[config.mk]
export PLATFORM = asap7
export DESIGN_NAME = hilo_mult_unit
export DESIGN_NICKNAME = d
export VERILOG_FILES = /design/src/rtl/hilo_mult_unit_pkg.sv /design/src/rtl/hilo_mult_unit.sv
export SDC_FILE = /design/constraint.sdc
export NUM_CORES = 1
export LEC_CHECK = 0
export BUFFER_PORTS_ARGS = -buffer_cell BUFx2_ASAP7_75t_R
export CORE_MARGIN = 3
export CORE_UTILIZATION = 50
export CORNER = TC
export CTS_CLUSTER_DIAMETER = 40
export DETAILED_ROUTE_END_ITERATION = 10
export PLACE_DENSITY = 0.81
export SLEW_MARGIN = 20
export SYNTH_ARGS = -nofsm -noshare
export SYNTH_HDL_FRONTEND = slang
export SYNTH_SLANG_ARGS = --single-unit
[constraint.sdc]
# times in ps, capacitances in fF
create_clock -name clk -period 530 [get_ports clk]
set_input_delay 132.5 -clock clk [delete_from_list [all_inputs] [get_ports clk]]
set_output_delay 132.5 -clock clk [all_outputs]
set_load 2 [all_outputs]
[src/rtl/hilo_mult_unit_pkg.sv]
`default_nettype none
// ============================================================================
// hilo_mult_unit_pkg : shared cpu constants and HI/LO multiplier state type
// Revision: 1.0
// ============================================================================
package hilo_mult_unit_pkg;

    // ALU opcodes the decoder uses for the multiply instructions
    localparam logic [3:0] ALU_MULT  = 4'b0110;
    localparam logic [3:0] ALU_MULTU = 4'b0111;

    // Writeback source select for mfhi/mflo
    localparam logic [1:0] REGSEL_ALU = 2'd0;
    localparam logic [1:0] REGSEL_HI  = 2'd1;
    localparam logic [1:0] REGSEL_LO  = 2'd2;

    typedef enum logic [1:0] {
        ST_IDLE = 2'd0,
        ST_RUN  = 2'd1,
        ST_FIX  = 2'd2
    } hilo_state_t;

endpackage : hilo_mult_unit_pkg
`default_nettype wire

[src/rtl/hilo_mult_unit.sv]
`default_nettype none
// ============================================================================
// hilo_mult_unit : radix-2 shift-add multiplier owning the HI/LO pair
// Revision: 1.0
// ============================================================================
module hilo_mult_unit
    import hilo_mult_unit_pkg::*;
#(
    parameter int WIDTH = 32
) (
    input  logic             clk,
    input  logic             rst,
    input  logic             enhilo_EX,
    input  logic             signed_EX,
    input  logic [WIDTH-1:0] op_a,
    input  logic [WIDTH-1:0] op_b,
    input  logic [1:0]       regsel_EX,
    output logic             stall_FETCH,
    output logic             done,
    output logic [WIDTH-1:0] hilo_rd,
    output logic [WIDTH-1:0] hi,
    output logic [WIDTH-1:0] lo
);

    localparam int                CW   = $clog2(WIDTH) + 1;
    localparam logic [CW-1:0]     LAST = CW'(WIDTH - 1);

    hilo_state_t        state_q;
    logic [2*WIDTH-1:0] acc_q;
    logic [WIDTH-1:0]   mcand_q;
    logic [WIDTH-1:0]   mplier_q;
    logic [CW-1:0]      count_q;
    logic               neg_q;
    logic               done_q;
    logic [WIDTH-1:0]   hi_q;
    logic [WIDTH-1:0]   lo_q;

    logic [WIDTH-1:0]   mag_a_d;
    logic [WIDTH-1:0]   mag_b_d;
    logic [WIDTH:0]     sum_d;
    logic [2*WIDTH-1:0] acc_d;
    logic [2*WIDTH-1:0] result_d;

    // Negating 0x80000000 yields 0x80000000, which is the correct unsigned magnitude
    always_comb begin
        mag_a_d = (signed_EX && op_a[WIDTH-1]) ? (-op_a) : op_a;
        mag_b_d = (signed_EX && op_b[WIDTH-1]) ? (-op_b) : op_b;
    end

    // Carry out of the upper-half add becomes the top bit after the shift
    always_comb begin
        sum_d    = {1'b0, acc_q[2*WIDTH-1:WIDTH]}
                 + (mplier_q[0] ? {1'b0, mcand_q} : {(WIDTH+1){1'b0}});
        acc_d    = {sum_d, acc_q[WIDTH-1:1]};
        result_d = neg_q ? (-acc_q) : acc_q;
    end

    always_ff @(posedge clk or negedge rst) begin
        if (!rst) begin
            state_q  <= ST_IDLE;
            acc_q    <= '0;
            mcand_q  <= '0;
            mplier_q <= '0;
            count_q  <= '0;
            neg_q    <= 1'b0;
            done_q   <= 1'b0;
            hi_q     <= '0;
            lo_q     <= '0;
        end else begin
            done_q <= 1'b0;
            case (state_q)
                ST_IDLE: begin
                    if (enhilo_EX) begin
                        mcand_q  <= mag_a_d;
                        mplier_q <= mag_b_d;
                        neg_q    <= signed_EX & (op_a[WIDTH-1] ^ op_b[WIDTH-1]);
                        acc_q    <= '0;
                        count_q  <= '0;
                        state_q  <= ST_RUN;
                    end
                end
                ST_RUN: begin
                    acc_q    <= acc_d;
                    mplier_q <= mplier_q >> 1;
                    count_q  <= count_q + 1'b1;
                    if (count_q == LAST) begin
                        state_q <= ST_FIX;
                    end
                end
                ST_FIX: begin
                    hi_q    <= result_d[2*WIDTH-1:WIDTH];
                    lo_q    <= result_d[WIDTH-1:0];
                    done_q  <= 1'b1;
                    state_q <= ST_IDLE;
                end
                default: begin
                    state_q <= ST_IDLE;
                end
            endcase
        end
    end

    always_comb begin
        case (regsel_EX)
            REGSEL_HI: hilo_rd = hi_q;
            REGSEL_LO: hilo_rd = lo_q;
            default:   hilo_rd = '0;
        endcase
    end

    assign stall_FETCH = (state_q != ST_IDLE);
    assign done        = done_q;
    assign hi          = hi_q;
    assign lo          = lo_q;

endmodule : hilo_mult_unit
`default_nettype wire

==> impl_metrics.tcl, run 1 <==
set metrics [dict create \
    layout_common_cells "202 x DFFASRHQNx1, 202 x TIEHIx1, 175 x BUFx2" \
    finalInstanceArea_sq_um 249.8 \
    wl_m4_microns 620 \
    synth_ff_type "DFFASRHQNx1" \
    cts.sinks 202 \
    cp.arrival_ps 578 \
    path_clk_slew_ps 16 \
    route.m3.wl_mm 2.409 \
    post-route-min-period_ps 485.7 \
    dieWidth_microns 27.20 \
    hp-class "input port to async pin" \
    fin_util_pct 56.76 \
    start_util_pct 51.05 \
    fin_crit_sh_pct 91.64 \
    fmaxAchievable_mhz 2059 \
    ys_ff_latch 202 \
    place_hpwl_mm 3.986 \
    r2r-start "mplier_q[0]" \
    slowest_delay_ps 71 \
    vias 16520 \
    numCtsBuffers 26 \
    wl_mm 5.114 \
    cts_tree "done" \
    drc_errors 0 \
    num_rows 77 \
    first_pass_iters 4 \
    detail-route-antenna-nets 0 \
    cts_max_path_buffers 3 \
    crit_buf_inv 2 \
    reg2regPathDepth 10 \
    cp-end-kind "flip-flop" \
    crit_type "flip-flop to flip-flop" \
    post-cts-setup-buffers 0 \
    avgSynthCellArea_sq_um 0.1378 \
    critical-path-slowest-cell "BUFx3" \
    pre_cts_ws_ps 18.85 \
    crit_top_cell "OA211x2" \
    die_area_sq_um 739.6 \
    hold_viol_final 0 \
    routedLengthm2_mm 1.887 \
    rsz0062_at_grt "false" \
    slew_headroom_pct 32.86 \
    setup_viol 0 \
    cts_max_level 1 \
    drive_gt1_share_pct 37.97 \
    r2r-end "acc_q[62]" \
    r2r_slack_ps 44 \
    synthesis.area_sq_um 224.6 \
    synth_cell_types 40 \
    critPathTopFamily "compound AO/OA/AOI/OAI gates" \
    final_nets 1988 \
    cts_root_buf "BUFx4" \
    viasPerCell 7.917 \
    io_buffers 167 \
    ir_worst_vdd_mv 4.711 \
    finalPower_w 0.003227 \
    cp-start-kind "flip-flop" \
    p_leak_nw 184.1 \
    num_io_pins 168 \
    globalRouteOverflowTotal 0 \
    cp_data_required_time_ps 622 \
    yosysSeqAreaShare_pct 34.09 \
    maxCapViolations 0 \
    crit_fanout 79 \
    grt_max_degree 87 \
    grt_pass1_wl_mm 7.853 \
    max_slew.worst_pin.slew_ps 214.8 \
    finalClockSkew_ps 8.077 \
    coreArea_sq_um 440.1 \
    place_area_sq_um 243.3 \
    p_per_area_mw_per_mm2 12920 \
    final.setup.tns_ps 0 \
    synthToLayoutAreaGrowth_pct 11.19 \
    final_max_slew_viol_count 0 \
    antenna_cells 0 \
    grt_pass1_vias 14720 \
    cts_hold_buf 0 \
    cts.repair.resized 0 \
    globalRouteTotalUtil_pct 7.975 \
    async_flop_share_pct 100.0 \
    die_h_microns 27.20 \
    drt_iter0_markers 427 \
    clock_latency_ps 101 \
    synth_cells 1630 \
    fin_ws_ps 44.29 \
    ys_warn_count 1 \
    status "completed" \
    gp_congestion 0.5744 \
    path_cells "BUFx10, BUFx3, OAI21x1, AND2x2, AND4x1, NAND3x1, OR2x2, OA211x2, OA211x2, AO221x1" \
    route.detailed.wl_per_inst_microns 2.450 \
]
layer usage:
| metal | track usage (%) | part of all wire, % |
|---|---|---|
| M6 | 0 | 0 |
| M5 | 2.032 | 3.8 |
| M7 | 0 | 0 |
| M3 | 15.75 | 47 |
| M2 | 18.44 | 37 |
| M4 | 2.628 | 12 |
where the power goes:
part	internal (W)	leakage [nW]	total, W	switching, W
combinational	0.00102	143	0.00191	0.000894
sequential	0.000622	32.4	0.000927	0.000305
clock	0.000225	8.52	0.000388	0.000163
total	0.00187	184	0.00323	0.00136
area by class of cell:
type / count / area [sq um]
fill: 2238 / 190.3
multi-input combinational: 1173 / 132.9
sequential: 202 / 76.57
timing repair buffer: 195 / 15.37
tie: 202 / 8.835
clock buffer: 43 / 6.415
inverter: 117 / 5.132
tap: 154 / 4.491
clock inverter: 1 / 0.07290
cell families after synthesis:
logic type / Yosys count / share of synthesized area (%)
other cells: 1 / 0.01947
xor+xnor: 143 / 10.22
compound gates: 560 / 28.80
buf+inv: 254 / 6.743
fa+ha+maj: 12 / 0.7334
flops: 202 / 34.09
simple gates: 458 / 19.40
cells in the mapped netlist, types with 8 or more instances:
cell | instances | area (sq um)
DFFASRHQNx1 | 202 | 76.57
NOR2x1 | 39 | 3.412
OAI21x1 | 61 | 7.115
OR5x1 | 11 | 1.283
AOI211x1 | 18 | 3.149
NAND3x1 | 9 | 1.443
OR2x2 | 50 | 4.374
OA211x2 | 13 | 1.516
XNOR2x2 | 86 | 13.79
AO221x1 | 8 | 1.166
OR4x1 | 30 | 3.062
MAJx2 | 11 | 1.443
AO21x1 | 161 | 14.08
OAI22x1 | 91 | 13.27
XOR2x2 | 55 | 8.821
NAND2x1 | 51 | 4.461
NOR3x1 | 13 | 2.085
BUFx2 | 134 | 9.769
AND2x2 | 100 | 8.748
OR3x1 | 58 | 5.074
INVx1 | 117 | 5.118
AND3x1 | 52 | 4.549
AOI21x1 | 16 | 1.866
AO32x1 | 17 | 1.983
AND4x1 | 35 | 3.572
OA21x2 | 143 | 14.59
stage by stage:
stage | hold WS (ps) | std cells
detailed placement | 56.35 | 2043
global placement | 55.56 | 2043
global route | 36.34 | 2087
finish | 41.67 | 2087
CTS | 41.36 | 2087
floorplan | 53.96 | 1831
flip-flops by register name, summed over array words and instances, names as in the netlist:
signal    flops
hi           32
lo           32
neg_q         1
done          1
count_q       6
mplier_q     32
state_q       2
acc_q        64
mcand_q      32
worst max path at each step:
stage / startpoint / endpoint / slack [ps] / cells past startpoint
CTS: mplier_q[0] / acc_q[59] / 67 / 9
floorplan: mplier_q[0] / acc_q[59] / 5 / 16
global route: mplier_q[0] / acc_q[62] / 24 / 10
finish: mplier_q[0] / acc_q[62] / 44 / 10
global placement: op_b[2] / mplier_q[29] / 22 / 10
detailed placement: op_b[2] / mplier_q[29] / 19 / 10
Power figures use the tool's default switching activity.
==> run 2: changes to the inputs <==
Settings changed: CORE_UTILIZATION 50 to 35, PLACE_DENSITY 0.81 to 0.63.
==> run 2 against run 1 <==
  * Flip-flop and latch count is the same
  * Sequential share of layout area is 0.30 points lower
  * Register-to-register slack improved by 17 ps
  * Clock power is 1% lower
  * Cell area grew 1.0%
  * Non-clock buffer count increased by 6
  * Count of clock-buffer cells in the layout fell by 24
  * Setup slack better by 17 ps
  * Largest cell class unchanged
  * Die area rose by 33%
==> impl_metrics.tcl, run 2 (synthesis results as in run 1) <==
set metrics [dict create \
    globalRouteOverflowTotal 0 \
    maxCapViolations 0 \
    p_leak_nw 185.7 \
    vias 16380 \
    pwr-share-seq_pct 28.9 \
    regArea_sq_um 76.57 \
    synthToLayoutAreaGrowth_pct 12.30 \
    dieWidth_microns 31.33 \
    multi_input_area_sq_um 132.9 \
    power.internal_w 0.001858 \
    clock_latency_ps 85 \
    ir_worst_vdd_mv 3.243 \
    cp.arrival_ps 529 \
    drc_errors 0 \
    die_area_sq_um 981.8 \
    cp-start-kind "flip-flop" \
    die_h_microns 31.33 \
    status "completed" \
    cts.repair.resized 0 \
    post-cts-setup-buffers 0 \
    fin_crit_sh_pct 88.38 \
    route.detailed.wl_per_inst_microns 2.600 \
    final_max_slew_viol_count 0 \
    path_cells "BUFx6f, BUFx6f, OR3x1, AND4x1, AND4x1, AND3x1, AO32x1, OA22x2, XNOR2x2, OAI22x1" \
    antenna_cells 0 \
    routedLengthm2_mm 2.257 \
    crit_fanout 25 \
    post-route-min-period_ps 468.4 \
    wl_mm 5.593 \
    top_register "acc_q" \
    largest_reg_flops 64 \
    num_rows 92 \
    rsz0062_at_grt "false" \
    dp_cells 2125 \
    num_io_pins 168 \
    io_buffers 167 \
    slowest_delay_ps 101 \
    layout_common_cells "202 x DFFASRHQNx1, 202 x TIEHIx1, 166 x BUFx2" \
    wl_m4_microns 483 \
    finalClockSkew_ps 7.705 \
    viasPerCell 7.616 \
    route.m3.wl_mm 2.649 \
    cts_max_level 1 \
    cts.sinks 202 \
    critical-path-slowest-cell "DFFASRHQNx1" \
    setup_viol 0 \
    drive_gt1_share_pct 37.55 \
    cp_data_required_time_ps 590 \
    cts_max_path_buffers 3 \
    grt_pass1_vias 14630 \
    cts_hold_buf 0 \
    cts_root_buf "BUFx8" \
    start_util_pct 35.79 \
    final.setup.tns_ps 0 \
    combinationalPowerShare_pct 59.3 \
    slew_headroom_pct 29.13 \
    detail-route-antenna-nets 0 \
    path_clk_slew_ps 15 \
    place_hpwl_mm 4.365 \
    grt_max_degree 81 \
    first_pass_iters 6 \
    nFillCells 3088 \
    cts_tree "done" \
    globalRouteTotalUtil_pct 6.612 \
    p_sw_w 0.001380 \
    hold_viol_final 0 \
    hp-class "input port to async pin" \
    holdWs_ps 53.64 \
    drt_iter0_markers 428 \
    grt_pass1_wl_mm 8.405 \
    crit_type "flip-flop to flip-flop" \
    final_cells 2151 \
    max_slew.worst_pin.slew_ps 226.8 \
    p_clk_share_pct 11.8 \
    final_nets 1983 \
    numCtsBuffers 15 \
    coreArea_sq_um 627.8 \
    gp_congestion 0.5967 \
    fmaxAchievable_mhz 2135 \
    p_sw_share_pct 42.61 \
    p_per_area_mw_per_mm2 12830 \
    cp-end-kind "flip-flop" \
]
run 2: cell types whose count changed in the layout (fill, tap and decap cells not counted), sizes merged:
cell,delta
BUF,-18
INV,+5
run 2: path summary, 6_finish.rpt:
path                               from           end  slack, ps  cells after the start
setup / recovery            mplier_q[0]     acc_q[59]         62                     10
hold / removal                      rst         lo[2]         54                      1
setup reg to reg            mplier_q[0]     acc_q[59]         62                     10
hold reg to reg            mplier_q[21]  mplier_q[21]         56                      1
max in group asynchronous           rst  mplier_q[15]        321                      3
min in group clk           mplier_q[21]  mplier_q[21]         56                      1
run 2: cell type report:
cell class | count | share of cell area (%)
Sequential cell | 202 | 30.35
Inverter | 117 | 2.034
Tap cell | 231 | 2.670
Clock buffer | 19 | 2.034
Tie cell | 202 | 3.502
Multi-Input combinational cell | 1173 | 52.68
Clock inverter | 6 | 0.2196
Timing Repair Buffer | 201 | 6.508
run 2: layer usage:
metal / share of wire [%] / GRT usage [%]
M6: 0 / 0
M4: 8.6 / 2.198
M5: 3.6 / 1.322
M3: 47 / 13.12
M2: 40 / 15.50
M7: 0 / 0
run 2: power by group through the flow:
stage | sequential [W] | combinational [W] | clock, W
after floorplan | 0.000760 | 0.00188 | 0
after global placement | 0.000936 | 0.00190 | 0
after detailed placement | 0.000941 | 0.00192 | 0
after CTS | 0.000933 | 0.00192 | 0.000390
after global routing | 0.000953 | 0.00201 | 0.000403
final | 0.000935 | 0.00192 | 0.000383
run 2: through the flow:
stage	utilization (%)	cell area (sq um)	setup slack, ps	total power [W]
after CTS	40.12	251.8	65.20	0.003242
final	40.19	252.3	61.59	0.003238
after global placement	39.21	246.2	6.333	0.002835
after global routing	40.19	252.3	52.23	0.003364
after floorplan	-	233.8	4.611	0.002637
after detailed placement	39.21	246.2	4.765	0.002857
run 2: worst max-delay path, delay by kind of cell, from the launching register on:
| kind | cells | cell delay (ps) |
|---|---|---|
| DFF | 1 | 101 |
| AOI/OAI and AO/OA | 3 | 66 |
| xor gates and xnor gates | 1 | 35 |
| buffers and inverters | 2 | 71 |
| and+or+nand+nor | 4 | 159 |
